## config.mk

```make
export PLATFORM = ihp-sg13g2
export DESIGN_NAME = rc4_key_search_ctrl
export DESIGN_NICKNAME = d
export VERILOG_FILES = /design/src/rtl/rc4_key_search_ctrl.sv
export SDC_FILE = /design/constraint.sdc
export NUM_CORES = 1
export LEC_CHECK = 0
export ABC_AREA = 1
export BUFFER_PORTS_ARGS = -buffer_cell sg13g2_buf_2
export CAP_MARGIN = 20
export CORE_ASPECT_RATIO = 0.75
export CORE_MARGIN = 20
export CORE_UTILIZATION = 61
export DETAILED_ROUTE_END_ITERATION = 10
export PLACE_DENSITY = 0.87
export SETUP_SLACK_MARGIN = 0.02
export SLEW_MARGIN = 20
export SYNTH_ARGS = -nofsm -noshare
export SYNTH_HDL_FRONTEND = slang
export SYNTH_SLANG_ARGS = --single-unit
```

## constraint.sdc

```tcl
create_clock -name clk -period 5.54 [get_ports clk]
set_input_delay 1.108 -clock clk [delete_from_list [all_inputs] [get_ports clk]]
set_output_delay 1.108 -clock clk [all_outputs]
set_load 0.005 [all_outputs]
```

## src/rtl/rc4_key_search_ctrl.sv

```systemverilog
// RC4 key search sequencer: per key runs init -> shuffle -> decrypt, steps key on decrypt fail.
// Latency: 3 cycles plus 1 (NEXT) per key on top of sub-FSMs; KEY_SEARCH_WDOG_EN adds a per-wait-state timeout.
// Backpressure: none; each wait state holds until its done pulse, abort forces IDLE.
module rc4_key_search_ctrl #(
   parameter int              KEY_W     = 24,
   parameter logic [KEY_W-1:0] KEY_FIRST = '0,
   parameter logic [KEY_W-1:0] KEY_LAST  = 24'h3FFFFF
`ifdef KEY_SEARCH_WDOG_EN
   ,
   parameter int              WDOG_CYC  = 1024
`endif
) (
   input  logic             clk,
   input  logic             rst,
   input  logic             start,
   input  logic             abort,
   input  logic             init_done,
   input  logic             shuffle_done,
   input  logic             decrypt_done,
   input  logic             fail_sig,
   output logic             init_start,
   output logic             shuffle_start,
   output logic             decrypt_start,
   output logic             sub_rst,
   output logic [1:0]       s_sel,
   output logic [KEY_W-1:0] secret_key,
   output logic [KEY_W-1:0] keys_tried,
   output logic             busy,
   output logic             found,
   output logic             exhausted
);

   typedef enum logic [3:0] {
      IDLE, INIT, W_INIT, SHUF, W_SHUF, DEC, W_DEC, NEXT, FOUND, EXHAUSTED
   } state_t;

   state_t st, nxt;
   logic   abort_q;
   logic   load;
   logic   wdog_hit;

   assign load = start && !abort && (st == IDLE || st == FOUND || st == EXHAUSTED);

`ifdef KEY_SEARCH_WDOG_EN
   localparam int WDOG_W = $clog2(WDOG_CYC + 1);
   logic [WDOG_W-1:0] wdog_cnt;
   logic              in_wait;

   assign in_wait  = (st == W_INIT) || (st == W_SHUF) || (st == W_DEC);
   assign wdog_hit = in_wait && (wdog_cnt == WDOG_W'(WDOG_CYC - 1));

   // Cleared in the launch state so the count starts at zero on the first wait cycle.
   always_ff @(posedge clk or negedge rst) begin
      if (!rst) begin
         wdog_cnt <= '0;
      end else if (st == INIT || st == SHUF || st == DEC) begin
         wdog_cnt <= '0;
      end else if (in_wait && !wdog_hit) begin
         wdog_cnt <= wdog_cnt + 1'b1;
      end
   end
`else
   assign wdog_hit = 1'b0;
`endif

   always_comb begin
      nxt = st;
      case (st)
         IDLE, FOUND, EXHAUSTED: if (start) nxt = INIT;
         INIT:   nxt = W_INIT;
         W_INIT: if (init_done) nxt = SHUF;
         SHUF:   nxt = W_SHUF;
         W_SHUF: if (shuffle_done) nxt = DEC;
         DEC:    nxt = W_DEC;
         W_DEC: begin
            if (fail_sig)          nxt = NEXT;
            else if (decrypt_done) nxt = FOUND;
         end
         NEXT:   nxt = (secret_key == KEY_LAST) ? EXHAUSTED : INIT;
         default: nxt = IDLE;
      endcase
      if (wdog_hit) nxt = NEXT;
      if (abort)    nxt = IDLE;
   end

   always_ff @(posedge clk or negedge rst) begin
      if (!rst) begin
         st            <= IDLE;
         abort_q       <= 1'b0;
         init_start    <= 1'b0;
         shuffle_start <= 1'b0;
         decrypt_start <= 1'b0;
         sub_rst       <= 1'b0;
         s_sel         <= 2'd3;
         busy          <= 1'b0;
         found         <= 1'b0;
         exhausted     <= 1'b0;
         secret_key    <= KEY_FIRST;
         keys_tried    <= '0;
      end else begin
         st            <= nxt;
         abort_q       <= abort;
         init_start    <= (nxt == INIT);
         shuffle_start <= (nxt == SHUF);
         decrypt_start <= (nxt == DEC);
         // A held abort level produces only one sub-FSM reset pulse.
         sub_rst       <= (nxt == NEXT) || (abort && !abort_q);
         busy          <= (nxt == INIT) || (nxt == W_INIT) || (nxt == SHUF) || (nxt == W_SHUF) ||
                          (nxt == DEC)  || (nxt == W_DEC)  || (nxt == NEXT);
         case (nxt)
            INIT, W_INIT: s_sel <= 2'd0;
            SHUF, W_SHUF: s_sel <= 2'd1;
            DEC,  W_DEC:  s_sel <= 2'd2;
            default:      s_sel <= 2'd3;
         endcase

         if (load) begin
            found      <= 1'b0;
            exhausted  <= 1'b0;
            secret_key <= KEY_FIRST;
            keys_tried <= '0;
         end else begin
            if (nxt == FOUND)     found     <= 1'b1;
            if (nxt == EXHAUSTED) exhausted <= 1'b1;
            if (st == NEXT && !abort) begin
               if (keys_tried != '1)       keys_tried <= keys_tried + 1'b1;
               if (secret_key != KEY_LAST) secret_key <= secret_key + 1'b1;
            end
         end
      end
   end

endmodule

```

==> metrics, run 1 <==
H-tree Lvls=4; Skew-Pair Late Insertion Delay=330 ps; number of synthesis warnings=1; Pwr Density=155 nW/um^2; Final Cell Area=7430 um^2; Crit Path Class=register to register; Period Utilization, post-route=0.518; vias per cell=6.00; largest net degree at the start of global routing=17; Final Max Slew Viols=0; Peak Freq=0.349 GHz; # clock sinks=62; Hold Violations, Final=0; register bit total from synthesis=62; share of layout cells above drive strength 1=0.259; Hold Startpoint=abort_q; first-pass GRT wire length=20,300 um; synthesized netlist net count=459; Worst setup startpoint=secret_key[0]; Num CTS Buffers=17; die area=20,500 um^2; Tmin final=2870 ps; root buf cell=buf_4; CORE AREA=9860 um^2; Initial Utilization=0.656; sequential-to-total area share from yosys stat=0.469; TritonCTS clock tree=done; DRT iter0 DRCs=129; Layout area overhead=14.7%; DP Cell Count=529; # diodes=0; Final Setup Violations=0; Total GRT Usage=0.0877; Worst-Margin Slew=493 ps; final net count=556; skew final=2.79 ps; PnR worst setup slack=2670 ps; failing checks=fanout limit; Die Width=159 um; dpl hpwl=9730 um; final WL=12,700 um; pre-CTS setup slack=2620 ps; hold_buf cts=0; worst r2r src=secret_key[0]; Clock transition at path regs=30 ps; WP data required=5750 ps; DRT Pass-1 Iters=4; input/output buffers=64; worst rel slew slack=0.803; Mapped Cells=451; Post-synth top flop=dfrbpq_1; crit path max fanout=7; unrepaired setup endpoints after global routing=false; CTS max path bufs=2; setup TNS=0 ps; DIE HEIGHT=129 um; mean post-synth cell area=14.4 um^2; Max rail drop VDD=2.83 mV; Finished Layout Cells=548; RD Place Congestion=0.531; post-CTS setup buffers=0; via count=3,286; Layout fillers=449; drt wl/cell=23.2 um; Critical Path Source Type=register; Pwr Total=1.15 mW; GRT Residual Overflow=0; max-fanout violation count=1; run status=finished with violations; # IOs=65; CP arrival=3080 ps; vias in the first global route=3,317; max-cap viol count=0; drt drc=0; Cell variety after synth=29; Placed Area=7020 um^2; Well Taps=0; static leakage=197 nW; Worst Hold Class=register to register; FP Rows=22; post-route ant nets=0; CP Capture Type=register; antenna violations before repair=0; post-cts resize count=0; post-synth design cell area=6470 um^2
## cells in the final DEF, fill, tap and decap left out, types with 2 or more instances in the layout
| cell | count |
|---|---|
| nand2_1 | 85 |
| buf_2 | 64 |
| dfrbpq_1 | 62 |
| inv_1 | 57 |
| nand2_2 | 52 |
| nor2_1 | 44 |
| nand3_1 | 36 |
| nor3_1 | 28 |
| buf_1 | 28 |
| buf_8 | 16 |
| nand4_1 | 14 |
| a21oi_1 | 11 |
| o21ai_1 | 10 |
| nor2b_1 | 6 |
| xnor2_1 | 6 |
| nor3_2 | 5 |
| and2_1 | 4 |
| nand2b_1 | 4 |
| or2_1 | 3 |
| a22oi_1 | 2 |
| nor2b_2 | 2 |
| xor2_1 | 2 |
## layer usage
layer	part of all wire	GRT usage	routed length, um
Metal3	0.45	0.138	5680
Metal2	0.50	0.223	6410
Metal4	0.049	0.00257	617
Metal5	0	0	0
## worst paths after layout
path	to	cells past startpoint	slack, ps
min reg2reg	sub_rst	1	260
min	sub_rst	1	260
max	secret_key[13]	16	2670
max reg2reg	secret_key[13]	16	2670
min in group asynchronous	st[1]	1	1010
max in group asynchronous	keys_tried[15]	5	3600
## metrics by stage
stage                     utilization  hold WS, ps
after floorplan                     -          238
after global placement          0.712          254
after detailed placement        0.712          254
after CTS                       0.753          264
after global routing            0.753          305
final                           0.753          262
## synthesized netlist by cell type, types with 3 or more instances
cell type | number | area [um^2]
nand2_1 | 85 | 617
dfrbpq_1 | 62 | 3040
inv_1 | 55 | 299
nand2_2 | 52 | 566
nor2_1 | 44 | 319
nand3_1 | 36 | 327
nor3_1 | 28 | 254
nand4_1 | 14 | 152
a21oi_1 | 11 | 99.8
o21ai_1 | 10 | 90.7
buf_1 | 6 | 43.5
nor2b_1 | 6 | 54.4
xnor2_1 | 6 | 87.1
nor3_2 | 5 | 81.6
and2_1 | 4 | 36.3
nand2b_1 | 4 | 36.3
buf_2 | 3 | 27.2
buf_8 | 3 | 70.8
or2_1 | 3 | 27.2
## power breakdown
group          total (mW)  switching, mW  internal (mW)
logic               0.142         0.0946         0.0472
registers           0.661         0.0138          0.647
clock network       0.345          0.126          0.218
## flip-flops by register name, indices dropped and copies added, names as in the netlist, 2 cells and up
register    count
st              4
keys_tried     24
secret_key     24
s_sel           2
## area by class of cell
| cell class | instances | area (um^2) | area share |
|---|---|---|---|
| clock buffer | 17 | 392 | 0.0528 |
| clock inverter | 2 | 10.9 | 0.00147 |
| timing repair buffer | 92 | 784 | 0.106 |
| multi-input combinational | 319 | 2880 | 0.388 |
| inverter | 56 | 318 | 0.0428 |
| sequential | 62 | 3040 | 0.409 |
## kinds of logic (layout without fill, tap and decap cells)
logic type,Yosys count,in the layout,synth area share
AOI/OAI and AO/OA,24,24,0.0348
xor gates and xnor gates,8,8,0.0179
buffers and inverters,70,167,0.0849
DFF,62,62,0.469
and+or+nand+nor,287,287,0.393
## critical path, stage by stage, from the launching register on
cell      delay [ps]
dfrbpq_1         220
nand2_2           90
nor3_2           170
nand4_1          260
nor3_2           190
nand3_1          180
nor3_2           150
nand3_1          220
nor3_2           190
nand3_1          120
nand2_1           80
nand2_2           70
nand3_1          220
buf_1            220
buf_1            180
nand2_1          120
nand2_2           50
Note: power is estimated with default switching activity, not from simulation.
==> run 2, diff against run 1 <==
- ABC_AREA: 1 -> 0
- CORE_UTILIZATION: 61 -> 57
- PLACE_DENSITY: 0.87 -> 0.82
- clock period: 5.54 -> 2.9 ns (I/O delays scaled with it)
==> metrics, run 2 <==
register area=3040 um^2 (unchanged); Skew-Pair Late Insertion Delay=330 ps (about the same); Gate power share=0.091 (was 0.124); mean post-synth cell area=16.1 um^2 (was 14.4 um^2); Initial Utilization=0.600 (was 0.656); max-cap viol count=0 (unchanged); Peak Freq=0.534 GHz (was 0.349 GHz); Sw Share=0.180 (was 0.205); DRT iter0 DRCs=234 (was 129); Cell variety after synth=34 (was 29); failing checks=fanout limit (unchanged); root buf cell=buf_4 (unchanged); most frequent cells after synthesis=62 x dfrbpq_1, 41 x nand3_1, 39 x nor2_1 (was 85 x nand2_1, 62 x dfrbpq_1, 55 x inv_1); Clock transition at path regs=30 ps (about the same); Hold Startpoint=abort_q (unchanged); PnR worst setup slack=1030 ps (was 2670 ps); final net count=495 (was 556); GRT Residual Overflow=0 (unchanged); sequential-to-total area share from yosys stat=0.480 (was 0.469); WL Metal2=6580 um (was 6410 um); Worst Hold Path EP=sub_rst (unchanged); clock share of power=0.309 (was 0.300); post-synth design cell area=6330 um^2 (was 6470 um^2); # IOs=65 (unchanged); TritonCTS clock tree=done (unchanged); hold_buf cts=0 (unchanged); sw power=0.378 mW (was 0.235 mW); dpl hpwl=10,000 um (was 9730 um); DP Cell Count=468 (was 529); run status=finished with violations (unchanged); Die Width=162 um (was 159 um); input/output buffers=64 (unchanged); post-CTS setup buffers=0 (unchanged); cell mode on critical path=buf_1; crit path max fanout=8 (was 7); CP peak stage delay=250 ps (was 260 ps); synthesized netlist net count=401 (was 459); RD Place Congestion=0.506 (was 0.531); WL Metal3=5650 um (was 5680 um); Num CTS Buffers=17 (unchanged); Placed Area=6910 um^2 (was 7020 um^2); static leakage=238 nW (was 197 nW); unrepaired setup endpoints after global routing=false (unchanged); register bit total from synthesis=62 (unchanged); die area=21,200 um^2 (was 20,500 um^2); sequential power share=0.600 (was 0.576); Total GRT Usage=0.0822 (was 0.0877); Worst Hold Depth=1 (unchanged); WP data required=3110 ps (was 5750 ps); H-tree Lvls=4 (unchanged); Layout area overhead=15.4% (was 14.7%); Period Utilization, post-route=0.646 (was 0.518); first-pass GRT wire length=20,300 um (about the same); Pwr Density=287 nW/um^2 (was 155 nW/um^2); Mapped Cells=393 (was 451); Final Max Slew Viols=0 (unchanged); worst rel slew slack=0.847 (was 0.803); largest net degree at the start of global routing=17 (unchanged); # diodes=0 (unchanged); DRT Pass-1 Iters=4 (unchanged); Post-synth top flop=dfrbpq_1 (unchanged); Tmin final=1870 ps (was 2870 ps); CORE AREA=10,600 um^2 (was 9860 um^2); Crit Path Class=register to register (unchanged); vias per cell=6.48 (was 6.00); setup TNS=0 ps (unchanged); Metal4 wire length=365 um (was 617 um); drt wl/cell=26.0 um (was 23.2 um); R2R Path End=secret_key[1] (was secret_key[13]); CP arrival=2080 ps (was 3080 ps); antenna violations before repair=0 (unchanged); Worst Hold Class=register to register (unchanged); max-fanout violation count=1 (unchanged); Worst-Margin Slew=384 ps (was 493 ps); Worst path slowest cell=nor3_2 (was nand4_1); drt drc=0 (unchanged); vias in the first global route=3,199 (was 3,317); Hold Violations, Final=0 (unchanged); pre-CTS setup slack=829 ps (was 2620 ps); Final Setup Violations=0 (unchanged); dominant cell type by area after synthesis=dfrbpq_1 (unchanged); Well Taps=0 (unchanged); final WL=12,600 um (was 12,700 um); post-cts resize count=0 (unchanged); most common cell after layout, fill and taps aside=buf_2 (was nand2_1); Critical Path Source Type=register (unchanged); R2R cell count=9 (was 16); largest registers=keys_tried (24), secret_key (24), st (4) (unchanged); number of synthesis warnings=1 (unchanged); most numerous cell in the Yosys netlist=dfrbpq_1 (was nand2_1); Layout fillers=529 (was 449); Final Cell Area=7310 um^2 (was 7430 um^2); share of layout cells above drive strength 1=0.181 (was 0.259); # clock sinks=62 (unchanged); DIE HEIGHT=131 um (was 129 um); skew final=4.51 ps (was 2.79 ps); Internal Power=1.72 mW (was 0.913 mW); most frequent cells in the layout=64 x buf_2, 62 x dfrbpq_1, 41 x nand3_1 (was 85 x nand2_1, 64 x buf_2, 62 x dfrbpq_1); R2R Setup Slk=1030 ps (was 2670 ps); CP Capture Type=register (unchanged); Finished Layout Cells=487 (was 548); Yosys top cell area share=0.480 (was 0.469); Synth area leaders=dfrbpq_1 48%, nand3_1 5.9%, nor2_1 4.5% (was dfrbpq_1 47%, nand2_1 9.5%, nand2_2 8.7%); via count=3,156 (was 3,286); area taken by multi-input logic gates=2920 um^2 (was 2880 um^2); Max rail drop VDD=4.89 mV (was 2.83 mV); CTS max path bufs=2 (unchanged); FP Rows=23 (was 22); post-route ant nets=0 (unchanged); Cell Chain, Critical Path=nand3_1 > nor3_2 > and4_1 > a22oi_1 > inv_4 > buf_1 > buf_1 > nor4_1 > a21o_1 (was nand2_2 > nor3_2 > nand4_1 > nor3_2 > nand3_1 > nor3_2 > nand3_1 > nor3_2 > nand3_1 > nand2_1 > nand2_2 > nand3_1 > buf_1 > buf_1 > nand2_1 > nand2_2); worst r2r src=secret_key[14] (was secret_key[0])
-- run 2: cell types whose count changed in the layout (fill, tap and decap cells not counted), sizes merged, moves of 6 or more --
cell,before,now
nor2,45,39
xor2,2,8
nand2,137,25
nor3,33,15
buf,109,115
inv,58,23
a21o,1,13
and4,0,8
o21ai,10,20
nor4,1,18
-- run 2: power groups by stage --
stage               clock network [mW]  logic [mW]  registers [mW]
detailed placement                   0       0.192            1.27
global route                     0.685       0.212            1.26
CTS                              0.654       0.192            1.26
global placement                     0       0.185            1.26
floorplan                            0       0.110            1.26
finish                           0.647       0.191            1.26
-- run 2: worst max-delay path, delay by kind of cell (launching register included) --
family                 cells  cell delay, ps
AND/OR/NAND/NOR            4             730
flip-flops                 1             230
AO/OA/AOI/OAI              2             350
buffers and inverters      3             430
-- run 2: worst max path at each step --
stage / startpoint / endpoint
after CTS: secret_key[0] / secret_key[1]
after detailed placement: decrypt_done / secret_key[1]
final: secret_key[14] / secret_key[1]
after floorplan: abort / keys_tried[22]
after global placement: decrypt_done / secret_key[4]
after global routing: secret_key[0] / secret_key[1]
-- run 2: layer usage --
metal / vias to the layer above / GRT usage / part of all wire
Metal5: - / 0 / 0.0033
Metal1: 1635 / - / -
Metal2: 1437 / 0.205 / 0.52
Metal3: 80 / 0.131 / 0.45
Metal4: 4 / 0.00107 / 0.029
-- run 2: through the flow --
step,util,power [mW],hold WS [ps]
2_1_floorplan,-,1.37,238
3_3_place_gp,0.654,1.45,254
3_5_place_dp,0.654,1.46,258
4_1_cts,0.692,2.10,266
5_1_grt,0.692,2.16,271
6_report,0.692,2.09,265
-- run 2: layout make-up --
cell class | count | area share
clock inverters | 2 | 0.00149
inverters | 21 | 0.0166
multi-input cells | 287 | 0.400
clock buffers | 17 | 0.0536
repair buffers | 98 | 0.113
flip-flops and latches | 62 | 0.415
-- run 2: cell families (layout without fill, tap and decap cells) --
kind of cell    after synthesis  count (layout)  share of synthesized area
compound gates               54              54                     0.0888
xor+xnor                     19              19                     0.0435
buf+inv                      44             138                     0.0593
flops                        62              62                      0.480
mux                           4               4                     0.0115
simple gates                210             210                      0.317
==> run 3, diff against run 2 <==
- CORE_UTILIZATION: 57 -> 51
- PLACE_DENSITY: 0.82 -> 0.78
- clock period: 2.9 -> 1.65 ns (I/O delays scaled with it)
==> metrics, run 3 (synthesized netlist as in run 2, its figures left out) <==
dpl hpwl=10,200 um (was 10,000 um); Hold Violations, Final=0 (unchanged); antenna violations before repair=0 (unchanged); Die Width=169 um (was 162 um); GRT Residual Overflow=0 (unchanged); Crit Path Class=register to register (unchanged); R2R Path End=keys_tried[22] (was secret_key[1]); CORE AREA=11,600 um^2 (was 10,600 um^2); static leakage=299 nW (was 238 nW); Clock transition at path regs=30 ps (about the same); CP Capture Type=register (unchanged); Tmin final=1550 ps (was 1870 ps); Period Utilization, post-route=0.939 (was 0.646); TritonCTS clock tree=done (unchanged); post-route ant nets=0 (unchanged); Cell Chain, Critical Path=nor2b_2 > nand4_1 > or2_1 > nor4_2 > and4_1 > nor3_1 (was nand3_1 > nor3_2 > and4_1 > a22oi_1 > inv_4 > buf_1 > buf_1 > nor4_1 > a21o_1); via count=3,279 (was 3,156); setup TNS=0 ps (unchanged); R2R Setup Slk=100 ps (was 1030 ps); Num CTS Buffers=17 (unchanged); first-pass GRT wire length=21,000 um (was 20,300 um); Worst path slowest cell=nand4_1 (was nor3_2); # diodes=0 (unchanged); share of layout cells above drive strength 1=0.200 (was 0.181); Hold Startpoint=abort (was abort_q); FP Rows=24 (was 23); drt wl/cell=26.7 um (was 26.0 um); most frequent cells in the layout=69 x buf_2, 61 x dfrbpq_1, 44 x buf_1 (was 64 x buf_2, 62 x dfrbpq_1, 41 x nand3_1); R2R cell count=6 (was 9); DIE HEIGHT=137 um (was 131 um); max-fanout violation count=1 (unchanged); Hold Slack=117 ps (was 265 ps); CTS max path bufs=2 (unchanged); Worst Hold Class=primary input to register (was register to register); WP data required=1860 ps (was 3110 ps); vias in the first global route=3,396 (was 3,199); Worst Hold Path EP=abort_q (was sub_rst); Peak Freq=0.645 GHz (was 0.534 GHz); skew final=4.40 ps (was 4.51 ps); DRT iter0 DRCs=305 (was 234); Final Cell Area=7490 um^2 (was 7310 um^2); # IOs=65 (unchanged); H-tree Lvls=4 (unchanged); Pwr Density=497 nW/um^2 (was 287 nW/um^2); drt drc=0 (unchanged); RD Place Congestion=0.501 (was 0.506); worst rel slew slack=0.886 (was 0.847); final net count=513 (was 495); root buf cell=buf_4 (unchanged); max-cap viol count=0 (unchanged); Placed Area=7070 um^2 (was 6910 um^2); crit path max fanout=7 (was 8); Final Setup Violations=0 (unchanged); Critical Path Source Type=register (unchanged); most common cell after layout, fill and taps aside=buf_2 (unchanged); Total GRT Usage=0.0813 (was 0.0822); Worst-Margin Slew=286 ps (was 384 ps); Layout area overhead=18.3% (was 15.4%); largest net degree at the start of global routing=17 (unchanged); Initial Utilization=0.545 (was 0.600); Well Taps=0 (unchanged); input/output buffers=64 (unchanged); largest registers=keys_tried (24), secret_key (24), st (4) (unchanged); run status=finished with violations (unchanged); DRT Pass-1 Iters=4 (unchanged); Layout fillers=590 (was 529); Skew-Pair Late Insertion Delay=330 ps (about the same); Max rail drop VDD=5.21 mV (was 4.89 mV); CP arrival=1760 ps (was 2080 ps); vias per cell=6.49 (was 6.48); unrepaired setup endpoints after global routing=true (was false); CP peak stage delay=290 ps (was 250 ps); worst r2r src=st[2] (was secret_key[14]); Final Max Slew Viols=0 (unchanged); final WL=13,500 um (was 12,600 um); die area=23,000 um^2 (was 21,200 um^2); Worst Hold Depth=1 (unchanged); # clock sinks=62 (unchanged); failing checks=fanout limit (unchanged)
run 3: cell count changes in the layout (fill, tap and decap cells not counted), sizes merged:
cell	before	now
buf	115	133
run 3: repair_timing:
item,CTS,global route
resized for setup,0,8
hold buffers,0,0
setup endpoints to repair,0,21
setup buffers,0,1
run 3: worst max-delay path: cells and delay by family, from the launching register on:
kind / cells / cell delay, ps
simple gates: 6 / 1180
flops: 1 / 250
run 3: worst max path at each step:
stage                       start        endpoint  slack [ps]  cells past startpoint
floorplan                   abort  keys_tried[22]         230                      7
global placement    secret_key[0]  secret_key[12]          40                      7
detailed placement   decrypt_done  secret_key[10]          30                      9
CTS                 secret_key[0]  secret_key[12]          40                      7
global route                st[2]  keys_tried[22]           5                      6
finish                      st[2]  keys_tried[22]         100                      6
run 3: power breakdown:
part	internal (mW)	switching, mW
clock	0.733	0.430
sequential	2.15	0.0575
combinational	0.150	0.205
run 3: layout make-up:
class / instances / area (um^2) / share of cell area
clock inverter: 2 / 10.9 / 0.00145
sequential: 62 / 3040 / 0.406
multi-input combinational: 287 / 2930 / 0.391
timing repair buffer: 116 / 998 / 0.133
clock buffer: 17 / 392 / 0.0523
inverter: 21 / 122 / 0.0162
run 3: routing by layer:
| layer | routed length (um) | share of wire | GRT usage |
|---|---|---|---|
| Metal4 | 424 | 0.031 | 0 |
| Metal3 | 6420 | 0.48 | 0.135 |
| Metal2 | 6620 | 0.49 | 0.200 |
| Metal5 | 0 | 0 | 0 |
run 3: per-stage QoR:
step / instances / worst slack, ps / util / power [mW]
final: 505 / 99.8 / 0.645 / 3.72
after global routing: 505 / 4.76 / 0.645 / 3.85
after CTS: 504 / 39.1 / 0.642 / 3.74
after detailed placement: 485 / 31.2 / 0.608 / 2.57
after global placement: 485 / 40.2 / 0.608 / 2.56
after floorplan: 393 / 232 / - / 2.41
